--- src/rtl/fma_mprod_norm.sv ---
// FMA product normaliser: sideband delay line matched to the multiplier,
// 106->53 bit normalisation and round-to-nearest-even, valid-tagged output.
module fma_mprod_norm #(
  parameter int MULT_LAT = 2,
  parameter int EXP_W    = 13
) (
  input  logic             clk,
  input  logic             rst,
  input  logic             ce,
  input  logic             in_valid,
  input  logic             in_sign,
  input  logic [EXP_W-1:0] in_exp,
  input  logic             in_zero,
  input  logic [105:0]     p,
  output logic             out_valid,
  output logic             out_sign,
  output logic [EXP_W-1:0] out_exp,
  output logic [52:0]      out_mant,
  output logic             out_inexact,
  output logic             out_zero
);

  localparam int SB_W = EXP_W + 3;

  logic [SB_W-1:0] sb_in;
  logic [SB_W-1:0] sb_al;

  assign sb_in = {in_valid, in_sign, in_exp, in_zero};

  generate
    if (MULT_LAT == 0) begin : g_nodly
      assign sb_al = sb_in;
    end else begin : g_dly
      logic [MULT_LAT-1:0][SB_W-1:0] dq;

      always_ff @(posedge clk or posedge rst) begin
        if (rst) begin
          dq <= '0;
        end else if (ce) begin
          dq[0] <= sb_in;
          for (int i = 1; i < MULT_LAT; i++)
            dq[i] <= dq[i-1];
        end
      end

      assign sb_al = dq[MULT_LAT-1];
    end
  endgenerate

  logic             a_valid;
  logic             a_sign;
  logic [EXP_W-1:0] a_exp;
  logic             a_zero;

  assign a_valid = sb_al[SB_W-1];
  assign a_sign  = sb_al[SB_W-2];
  assign a_exp   = sb_al[SB_W-3:1];
  assign a_zero  = sb_al[0];

  // a clear top bit means the leading one sits at [104]
  logic             hi;
  logic [52:0]      nm;
  logic             ng;
  logic             ns;
  logic [EXP_W-1:0] ne;

  assign hi = p[105];
  assign nm = hi ? p[105:53] : p[104:52];
  assign ng = hi ? p[52] : p[51];
  assign ns = hi ? |p[51:0] : |p[50:0];
  assign ne = a_exp + EXP_W'(hi);

  logic             n1_valid;
  logic             n1_sign;
  logic             n1_zero;
  logic [52:0]      n1_m;
  logic             n1_g;
  logic             n1_s;
  logic [EXP_W-1:0] n1_e;

  always_ff @(posedge clk or posedge rst) begin
    if (rst) begin
      n1_valid <= 1'b0;
      n1_sign  <= 1'b0;
      n1_zero  <= 1'b0;
      n1_m     <= '0;
      n1_g     <= 1'b0;
      n1_s     <= 1'b0;
      n1_e     <= '0;
    end else if (ce) begin
      n1_valid <= a_valid;
      n1_sign  <= a_sign;
      n1_zero  <= a_zero;
      n1_m     <= nm;
      n1_g     <= ng;
      n1_s     <= ns;
      n1_e     <= ne;
    end
  end

  logic             rnd;
  logic [53:0]      sum;
  logic             cy;
  logic [52:0]      rm;
  logic [EXP_W-1:0] re;

  assign rnd = n1_g & (n1_s | n1_m[0]);
  assign sum = {1'b0, n1_m} + 54'(rnd);
  assign cy  = sum[53];
  assign rm  = cy ? {1'b1, 52'b0} : sum[52:0];
  assign re  = n1_e + EXP_W'(cy);

  always_ff @(posedge clk or posedge rst) begin
    if (rst) begin
      out_valid   <= 1'b0;
      out_sign    <= 1'b0;
      out_exp     <= '0;
      out_mant    <= '0;
      out_inexact <= 1'b0;
      out_zero    <= 1'b0;
    end else if (ce) begin
      out_valid   <= n1_valid;
      out_sign    <= n1_sign;
      out_zero    <= n1_zero;
      out_exp     <= n1_zero ? '0 : re;
      out_mant    <= n1_zero ? '0 : rm;
      out_inexact <= n1_zero ? 1'b0 : (n1_g | n1_s);
    end
  end

endmodule

--- config.mk ---
export PLATFORM = ihp-sg13g2
export DESIGN_NAME = fma_mprod_norm
export DESIGN_NICKNAME = d
export VERILOG_FILES = /design/src/rtl/fma_mprod_norm.sv
export SDC_FILE = /design/constraint.sdc
export NUM_CORES = 1
export LEC_CHECK = 0
export BUFFER_PORTS_ARGS = -buffer_cell sg13g2_buf_4
export CAP_MARGIN = 15
export CELL_PAD_IN_SITES_DETAIL_PLACEMENT = 0
export CELL_PAD_IN_SITES_GLOBAL_PLACEMENT = 1
export CORE_ASPECT_RATIO = 0.9
export CORE_MARGIN = 20
export CORE_UTILIZATION = 44
export DETAILED_ROUTE_END_ITERATION = 7
export GPL_ROUTABILITY_DRIVEN = 0
export MAX_ROUTING_LAYER = Metal4
export PLACE_DENSITY = 0.91
export SYNTH_ARGS = -nofsm -noshare
export SYNTH_HDL_FRONTEND = slang
export SYNTH_SLANG_ARGS = --single-unit
--- constraint.sdc ---
create_clock -name clk -period 5.1 [get_ports clk]
set_clock_uncertainty 0.15 [all_clocks]
set_input_delay 1.02 -clock clk [delete_from_list [all_inputs] [get_ports clk]]
set_output_delay 1.02 -clock clk [all_outputs]
set_load 0.02 [all_outputs]
[Word level (Yosys, flattened, before mapping)]
Index checks and enable logic that the tools add are counted.
Storage, ports and cells
  register bits after elaboration: 173
  output and inout port bits: 70
  input port bits: 125
Cells by class
  mux-type cells: 7
  add/subtract/negate cells: 3
  reductions and logical operators: 2
  bitwise operators: 3
Operator list (number)
  $mux 53: 3
  $add 53x1->54: 1
  $reduce_or 52->1: 1
  $reduce_or 51->1: 1
  $add 13x1->13: 2
  $mux 13: 1
  $mux 1: 3
  $or 1x1->1: 2
  $and 1x1->1: 1

[Logic depth before layout (Yosys ltp)]
Gate-level depths: netlist of the first run.
  word-level depth: 5
  mapped depth: 10
  gate-level depth less buffers: 6

[Least setup slack after synthesis of the first run]
OpenSTA, ideal clock, no wires.
  path type: input to register
  start: input p[105]
  end: register n1_e[12]
  path slack: 2897 ps
  stages: 8
  buffers on the path: 2
  data required time: 4827 ps
  data arrival time: 1930 ps
  path through: buf_1 and4_1 buf_1 nand4_1 nor2_1 nand3_1 xor2_1 a21oi_1
On the way
  longest elaborated chain between the ends: 1
RTL lines
  start: declaration: RTL line 14  | input logic [105:0] p,
  $add 13x1->13: RTL line 71  | assign ne = a_exp + EXP_W'(hi);
  end signal: assignment: RTL line 97  | n1_e <= ne;
  end: declaration: RTL line 79  | logic [EXP_W-1:0] n1_e;
No other way between the ends.
A chain may end at the register's enable or synchronous reset.

[Worst setup path after layout of the first run]
  start: input p[105]
  end: register n1_m[21]
On the way
  longest elaborated chain between the ends: 1
RTL lines
  $mux 53: RTL line 68  | assign nm = hi ? p[105:53] : p[104:52];
  end signal: assignment: RTL line 94  | n1_m <= nm;
  end: declaration: RTL line 76  | logic [52:0] n1_m;
No other way between the ends.

==> results.json, run 1 <==
{
  "drv_fanout": 1,
  "path_clk_slew_ps": 30,
  "critical_path_class": "in -> reg",
  "cts_resized": 0,
  "syn_area_um2": 15800,
  "fmax_ghz": 0.406,
  "overflow": 0,
  "vias": 6953,
  "grt_pass1_vias": 7480,
  "setup_viol": 0,
  "numPortBuffers": 194,
  "diodes": 0,
  "antenna_found_initial": 0,
  "cts_tree": "built",
  "placedCellCount": 1127,
  "antenna_left": 0,
  "insertion_delay_ps": 370,
  "post_drt_wl_per_cell_um": 27.7,
  "fill_cells": 1810,
  "fp.dieW_um": 240,
  "p_leak_nw": 1050,
  "maxSlewHeadroom_pct": 81.6,
  "fp.coreArea_um2": 34600,
  "syn-num-nets": 1032,
  "mostFrequentLayoutCells": "buf_4 (194), dfrbpq_1 (173), a21oi_1 (108)",
  "synth-seq-cells": 173,
  "wirelength_mm": 32.9,
  "root_buffer": "buf_8",
  "clockBufferDepth": 3,
  "cts-buffers-inserted": 49,
  "layout.nets": 1303,
  "rows": 46,
  "ir_worst_vdd_mv": 3.95,
  "drtPass1Iterations": 4,
  "final_common_cell": "buf_4",
  "critPathMaxFanout": 8,
  "synth-seq-area-share_pct": 53.7,
  "required_ps": 5190,
  "clkSinkCount": 173,
  "drc": 0,
  "worst_pin_slew_ps": 461,
  "grt_pass1_wl_mm": 50.7,
  "dp.final_hpwl_mm": 26.4,
  "cts_htree_levels": 5,
  "cts_setup_buffers": 0,
  "area_delta_synth_final_pct": 28.6,
  "drive_gt1_share_pct": 21.3,
  "via_per_inst": 5.85,
  "final_cells": 1189,
  "power_mw": 3.98,
  "dieHeight_um": 220,
  "die_area_um2": 52600,
  "power_density_nw_per_um2": 197,
  "netlist_instances": 907,
  "start_kind": "input pin",
  "finalCritPeriodShare_pct": 48.4,
  "cp.arrival_ps": 2560,
  "cp-end-kind": "flop",
  "grt_max_degree": 17,
  "taps": 0,
  "slew_violations": 0,
  "finalCriticalPeriod_ps": 2470,
  "fin_tns_setup_ps": 0,
  "hold_buffers": 0,
  "hold_viol": 0,
  "max-cap-violations": 0,
  "hp-class": "reg -> reg",
  "violations": "fanout limit",
  "ys_types": 29,
  "floorplan.initialDensity_pct": 45.5,
  "drtIter0Drc": 249,
  "rsz0062_at_grt": "no",
  "pin_count": 195,
  "avgSynthCellArea_um2": 17.4,
  "yosysWarnings": 1,
  "grtUsageTotal_pct": 11.4,
  "status": "finished, violations left"
}
-- sequential cells by signal (all words and copies together), names as in the netlist --
name,count
n1_zero,1
out_inexact,1
n1_m,53
out_sign,1
n1_e,13
out_mant,53
out_exp,13
out_zero,1
n1_g,1
n1_sign,1
g_dly.dq,16
sb_al,16
out_valid,1
n1_s,1
n1_valid,1
-- cell families (layout without fill, tap and decap cells) --
kind of cell	Yosys count	in the layout	share of synthesized area (%)
flops	173	173	53.7
compound gates	186	186	10.7
simple gates	340	340	19.2
mux	49	49	5.64
xor+xnor	69	69	6.35
buf+inv	90	372	4.36
-- cell type report --
cell class | count | area, um^2 | area share (%)
Clock inverter | 13 | 70.8 | 0.349
Clock buffer | 49 | 1500 | 7.42
Timing Repair Buffer | 287 | 3490 | 17.2
Inverter | 23 | 125 | 0.618
Sequential cell | 173 | 8480 | 41.8
Multi-Input combinational cell | 644 | 6610 | 32.6
-- final timing paths --
path	startpoint	end	slack, ps	depth (start not counted)
min in group asynchronous	rst	n1_m[8]	810	2
min reg2reg	sb_al[0]	n1_zero	140	2
max	p[105]	n1_m[21]	2630	11
max in group asynchronous	rst	out_exp[9]	2860	7
min	sb_al[0]	n1_zero	140	2
max reg2reg	n1_g	out_exp[9]	2730	7
-- stage by stage --
step | instance area, um^2 | hold slack (ps) | setup slack [ps] | util, %
3_3_place_gp | 18700 | 130 | 2350 | 54.0
4_1_cts | 20300 | 139 | 2660 | 58.5
3_5_place_dp | 18700 | 131 | 2290 | 54.0
5_1_grt | 20300 | 152 | 2510 | 58.5
6_report | 20300 | 137 | 2630 | 58.5
2_1_floorplan | 15800 | 118 | 782 | -
-- worst max-delay path: stages --
cell     delay (ps)
buf_4            70
buf_1           170
buf_1           210
buf_1           180
buf_1           170
buf_1           170
buf_1           170
buf_1           180
nor2b_1          70
a21oi_1          80
a21oi_1          70
-- synthesized netlist by cell type, drive strengths merged --
master | n | area share (%)
buf | 67 | 3.6
o21ai | 77 | 4.4
mux2 | 49 | 5.6
nor2b | 45 | 2.6
or4 | 4 | 0.37
a21oi | 108 | 6.2
nand3 | 26 | 1.5
xnor2 | 35 | 3.2
nand2b | 1 | 0.058
a21o | 1 | 0.081
or3 | 5 | 0.40
and3 | 4 | 0.32
nand4 | 24 | 1.7
inv | 23 | 0.79
or2 | 5 | 0.29
dfrbpq | 173 | 54
and2 | 5 | 0.29
nor3 | 20 | 1.4
nor2 | 73 | 3.4
xor2 | 34 | 3.1
and4 | 3 | 0.28
nor4 | 22 | 1.9
nand3b | 3 | 0.24
nand2 | 100 | 4.6
-- power breakdown --
part           internal (mW)  switching [mW]
registers               2.04           0.101
clock network          0.937           0.438
logic                  0.242           0.226
-- metal layers --
metal   global-route usage, %  vias to the layer above  routed length (um)
Metal1                      -                     3783                   -
Metal2                   18.7                     3097               16300
Metal5                      -                        -                   0
Metal3                   14.7                       73               16200
Metal4                      0                        0                 433
Power figures use the tool's default switching activity.
==> inputs of run 2 (changes only) <==
Settings changed: ABC_AREA set to 1, CORE_UTILIZATION 44 to 39, PLACE_DENSITY 0.91 to 0.88.
Clock period 5.1 ns to 2.2 ns, I/O delays scaled along.
==> results.json, run 2 <==
{
  "status": "finished, violations left",
  "violations": "fanout limit, setup timing",
  "fmax_ghz": 0.368,
  "yosysWarnings": 1,
  "mostFrequentLayoutCells": "buf_4 (196), inv_1 (185), dfrbpq_1 (172)",
  "numPortBuffers": 194,
  "timing.hold.ws_ps": 85.7,
  "hold_viol": 0,
  "vias": 7524,
  "p_leak_nw": 1210,
  "rsz0062_at_grt": "yes",
  "combPwrFrac_pct": 11.9,
  "worst_pin_slew_ps": 260,
  "path_common_cell": "nor3_2",
  "dp_slack_ps": -455,
  "pin_count": 195,
  "layout.nets": 1478,
  "setup_viol": 23,
  "via_per_inst": 5.52,
  "cp.arrival_ps": 2820,
  "clockBufferDepth": 3,
  "fin_util_pct": 54.7,
  "fp.dieW_um": 247,
  "dieHeight_um": 227,
  "grtUsageTotal_pct": 11.0,
  "clkSinkCount": 173,
  "synth-seq-area-share_pct": 56.2,
  "finalCriticalPeriod_ps": 2720,
  "ys.flop_type": "dfrbpq_1",
  "dp.final_hpwl_mm": 27.3,
  "synth_common_cells": "inv_1 (181), dfrbpq_1 (173), nand2_1 (173), o21ai_1 (96), nand3_1 (69)",
  "seqPwrFrac_pct": 53.0,
  "syn-num-nets": 1108,
  "start_kind": "flop",
  "taps": 0,
  "synth-seq-cells": 173,
  "slowest_delay_ps": 190,
  "synth.top_cells.by_area": "dfrbpq_1 (56%), nand2_1 (8.3%), inv_1 (6.5%)",
  "antenna_found_initial": 0,
  "power.switching_mw": 1.72,
  "crit_chain": "nand2_2 > nor3_2 > nand4_1 > nor3_2 > nand4_1 > buf_2 > nor3_2 > nand4_1 > buf_2 > nor3_2 > nand4_1 > buf_4 > nor3_2 > nand4_1 > nor3_2 > nand3_1 > nor3_2 > nand2_2 > nand2_1 > nand3_1 > nand2_1",
  "maxSlewHeadroom_pct": 89.6,
  "path_buf_inv": 3,
  "grt_max_degree": 17,
  "cts_tree": "built",
  "cts_htree_levels": 5,
  "overflow": 0,
  "ir_worst_vdd_mv": 12.8,
  "fp.coreArea_um2": 37500,
  "fin_tns_setup_ps": -4720,
  "slew_violations": 0,
  "grt_pass1_vias": 7714,
  "max-cap-violations": 0,
  "wirelength_mm": 33.8,
  "drc": 0,
  "drv_fanout": 1,
  "critical_path_class": "reg -> reg",
  "power_density_nw_per_um2": 442,
  "insertion_delay_ps": 370,
  "drtIter0Drc": 334,
  "cts-buffers-inserted": 49,
  "fin_ws_ps": -518,
  "drtPass1Iterations": 4,
  "netlist_instances": 983,
  "diodes": 0,
  "yosysTopAreaCell": "dfrbpq_1",
  "floorplan.initialDensity_pct": 40.2,
  "path_clk_slew_ps": 30,
  "grt_pass1_wl_mm": 51.7,
  "ys_types": 20,
  "cp_slowest_cell": "dfrbpq_2",
  "syn_area_um2": 15100,
  "p_int_mw": 7.35,
  "power_mw": 9.07,
  "antenna_left": 0,
  "yosys.area.top_type_share_pct": 56.2,
  "cp-end-kind": "flop",
  "root_buffer": "buf_8",
  "hold_buffers": 0,
  "critPathTopFamily": "simple AND/OR/NAND/NOR gates",
  "area_delta_synth_final_pct": 36.0,
  "avgSynthCellArea_um2": 15.3,
  "finalCritPeriodShare_pct": 124,
  "hp-class": "in -> reg",
  "critPathMaxFanout": 4,
  "switching_share_pct": 18.9,
  "final_common_cell": "buf_4",
  "post_drt_wl_per_cell_um": 24.8,
  "rows": 48,
  "top_regs": "n1_m: 53 flops, out_mant: 53 flops",
  "drive_gt1_share_pct": 21.4,
  "required_ps": 2300,
  "power.clock.fraction_pct": 35.1,
  "die_area_um2": 56000,
  "synth.most_common_cell": "inv_1"
}
-- run 2: cell types whose count changed in the layout (fill, tap and decap cells not counted), moves of 30 or more --
cell     delta
a21oi_1    -41
a22oi_1    +53
buf_1      +73
inv_1     +149
mux2_1     -31
nand2_1    +65
nand3_1    +43
nor2_1     -40
nor2b_1    -41
xnor2_1    -30
xor2_1     -34
-- run 2: power groups by stage --
stage	logic, mW	clock network, mW	registers, mW
5_1_grt	1.19	3.37	4.84
3_3_place_gp	1.06	0	4.83
2_1_floorplan	0.431	0	4.92
3_5_place_dp	1.08	0	4.84
4_1_cts	1.09	3.23	4.81
6_report	1.08	3.19	4.81
-- run 2: worst paths after layout --
check,from,end,slack (ps),cells past startpoint
setup / recovery,n1_g,out_exp[12],-520,21
hold / removal,in_sign,g_dly.dq[14],90,3
setup reg to reg,n1_g,out_exp[12],-520,21
hold reg to reg,sb_al[15],n1_valid,140,2
max in group asynchronous,rst,n1_m[31],1190,4
min in group asynchronous,rst,n1_m[12],310,3
-- run 2: layout make-up --
cell class | count | area (um^2)
fill | 2091 | 17000
sequential | 173 | 8480
multi-input combinational | 579 | 5340
timing repair buffer | 369 | 4110
clock buffer | 49 | 1500
inverter | 181 | 1010
clock inverter | 13 | 70.8
-- run 2: tightest hold or removal path, cell delays in order --
cell and delay [ps]:
buf_4 60, nand2_1 40, o21ai_1 40
-- run 2: stage by stage --
stage                     area (um^2)  cells
after floorplan                 15100    983
after global placement          18700   1287
after detailed placement        18700   1287
after CTS                       20500   1367
after global routing            20500   1364
final                           20500   1364
-- run 2: cells by family after synthesis --
logic type,after synthesis,share of synthesized area [%]
buf+inv,231,8.98
compound gates,218,13.8
flops,173,56.2
simple gates,338,18.4
xor+xnor,5,0.481
mux,18,2.16
-- run 2: timing repair --
action                     4_1_cts  5_1_grt
pin swaps                        1        8
resized for setup               16       18
setup buffers                   19       11
setup endpoints to repair       22       41
-- run 2: metal layers --
layer / vias to the layer above / GRT usage, % / routed length [um]
Metal4: 0 / 0 / 627
Metal2: 3271 / 20.2 / 18800
Metal1: 4121 / - / -
Metal5: - / - / 0
Metal3: 132 / 12.5 / 14300
==> inputs of run 3 (changes only) <==
Settings changed: CTS_BUF_LIST set to sg13g2_buf_8.
==> results.json, run 3 (synthesis gave the netlist of run 2 again) <==
{
  "grt_max_degree": 17,
  "max-cap-violations": 0,
  "cp_slowest_cell": "dfrbpq_2",
  "dp_slack_ps": -455,
  "critical_path_class": "reg -> reg",
  "mostFrequentLayoutCells": "buf_4 (196), inv_1 (186), dfrbpq_1 (172)",
  "cp.arrival_ps": 2770,
  "drtIter0Drc": 348,
  "fp.coreArea_um2": 37500,
  "rsz0062_at_grt": "yes",
  "drc": 0,
  "diodes": 0,
  "start_kind": "flop",
  "rows": 48,
  "pin_count": 195,
  "power_mw": 8.46,
  "clockBufferDepth": 3,
  "crit_chain": "nand2_2 > nor3_2 > nand4_1 > nor3_2 > nand4_1 > buf_2 > nor3_2 > nand4_1 > buf_2 > nor3_2 > nand4_1 > buf_4 > nor3_2 > nand4_1 > nor3_2 > nand3_1 > nor3_2 > nand2_2 > nand2_1 > nand3_1 > nand2_1",
  "dieHeight_um": 227,
  "slowest_delay_ps": 190,
  "drive_gt1_share_pct": 21.3,
  "dp.final_hpwl_mm": 27.3,
  "root_buffer": "buf_8",
  "top_regs": "n1_m: 53 flops, out_mant: 53 flops",
  "cts-buffers-inserted": 49,
  "final_cells": 1364,
  "power_density_nw_per_um2": 420,
  "hold_viol": 0,
  "finalCritPeriodShare_pct": 124,
  "final_common_cell": "buf_4",
  "wirelength_mm": 33.6,
  "numPortBuffers": 194,
  "fin_ws_ps": -536,
  "required_ps": 2240,
  "p_leak_nw": 1220,
  "drv_fanout": 1,
  "taps": 0,
  "cp-end-kind": "flop",
  "overflow": 0,
  "vias": 7536,
  "antenna_left": 0,
  "insertion_delay_ps": 310,
  "finalCriticalPeriod_ps": 2740,
  "clkSinkCount": 173,
  "cts_htree_levels": 5,
  "fill_cells": 2122,
  "hp-class": "reg -> reg",
  "post_drt_wl_per_cell_um": 24.7,
  "fin_tns_setup_ps": -4970,
  "fmax_ghz": 0.366,
  "drtPass1Iterations": 4,
  "cts_tree": "built",
  "placedCellCount": 1287,
  "antenna_found_initial": 0,
  "timing.hold.ws_ps": 136,
  "grt_pass1_vias": 7734,
  "path_clk_slew_ps": 30,
  "fp.dieW_um": 247,
  "layout.nets": 1478,
  "slew_violations": 0,
  "ir_worst_vdd_mv": 12.7,
  "violations": "fanout limit, setup timing",
  "worst_pin_slew_ps": 253,
  "maxSlewHeadroom_pct": 89.9,
  "floorplan.initialDensity_pct": 40.2,
  "critPathMaxFanout": 4,
  "via_per_inst": 5.52,
  "status": "finished, violations left",
  "grt_pass1_wl_mm": 51.4,
  "grtUsageTotal_pct": 11.0,
  "die_area_um2": 56000,
  "path_common_cell": "nor3_2",
  "area_delta_synth_final_pct": 33.6,
  "setup_viol": 24
}
[run 3: final timing paths]
check | start | to | slack (ps) | cells after the start
worst min-delay path | g_dly.dq[7] | sb_al[7] | 140 | 2
min in group asynchronous | rst | n1_m[12] | 370 | 3
max in group asynchronous | rst | n1_m[31] | 1130 | 4
worst max register to register | n1_g | out_exp[12] | -540 | 21
worst min register to register | g_dly.dq[7] | sb_al[7] | 140 | 2
worst max-delay path | n1_g | out_exp[12] | -540 | 21
[run 3: final cells by class]
cell class / instances / area, um^2 / share of cell area (%)
clock buffer: 49 / 1160 / 5.73
clock inverter: 13 / 70.8 / 0.351
inverter: 181 / 1010 / 4.99
multi-input combinational: 579 / 5340 / 26.5
sequential: 173 / 8480 / 42.0
timing repair buffer: 369 / 4110 / 20.4
[run 3: through the flow]
| step | util (%) | instance area (um^2) |
|---|---|---|
| after global placement | 49.9 | 18700 |
| final | 53.7 | 20200 |
| after detailed placement | 49.9 | 18700 |
| after floorplan | - | 15100 |
| after CTS | 53.6 | 20100 |
| after global routing | 53.7 | 20200 |
[run 3: power breakdown]
part	switching, mW	internal [mW]
registers	0.125	4.68
logic	0.578	0.499
clock network	0.928	1.65
[run 3: worst max-delay path: cells and delay by family, from the launching register on]
kind | cells | cell delay (ps)
flops | 1 | 190
buf+inv | 3 | 360
simple gates | 18 | 1940
[run 3: layer usage]
| layer | routed length [um] | track usage [%] | up-vias |
|---|---|---|---|
| Metal4 | 748 | 0 | 0 |
| Metal3 | 14400 | 12.6 | 125 |
| Metal5 | 0 | - | - |
| Metal2 | 18500 | 19.8 | 3294 |
| Metal1 | - | - | 4117 |
[run 3: what timing repair did]
action,in CTS,in global routing
hold buffers,0,0
gates resized for setup,16,17
setup buffers,19,11
pin swaps,1,7
endpoints found under the setup margin,22,41
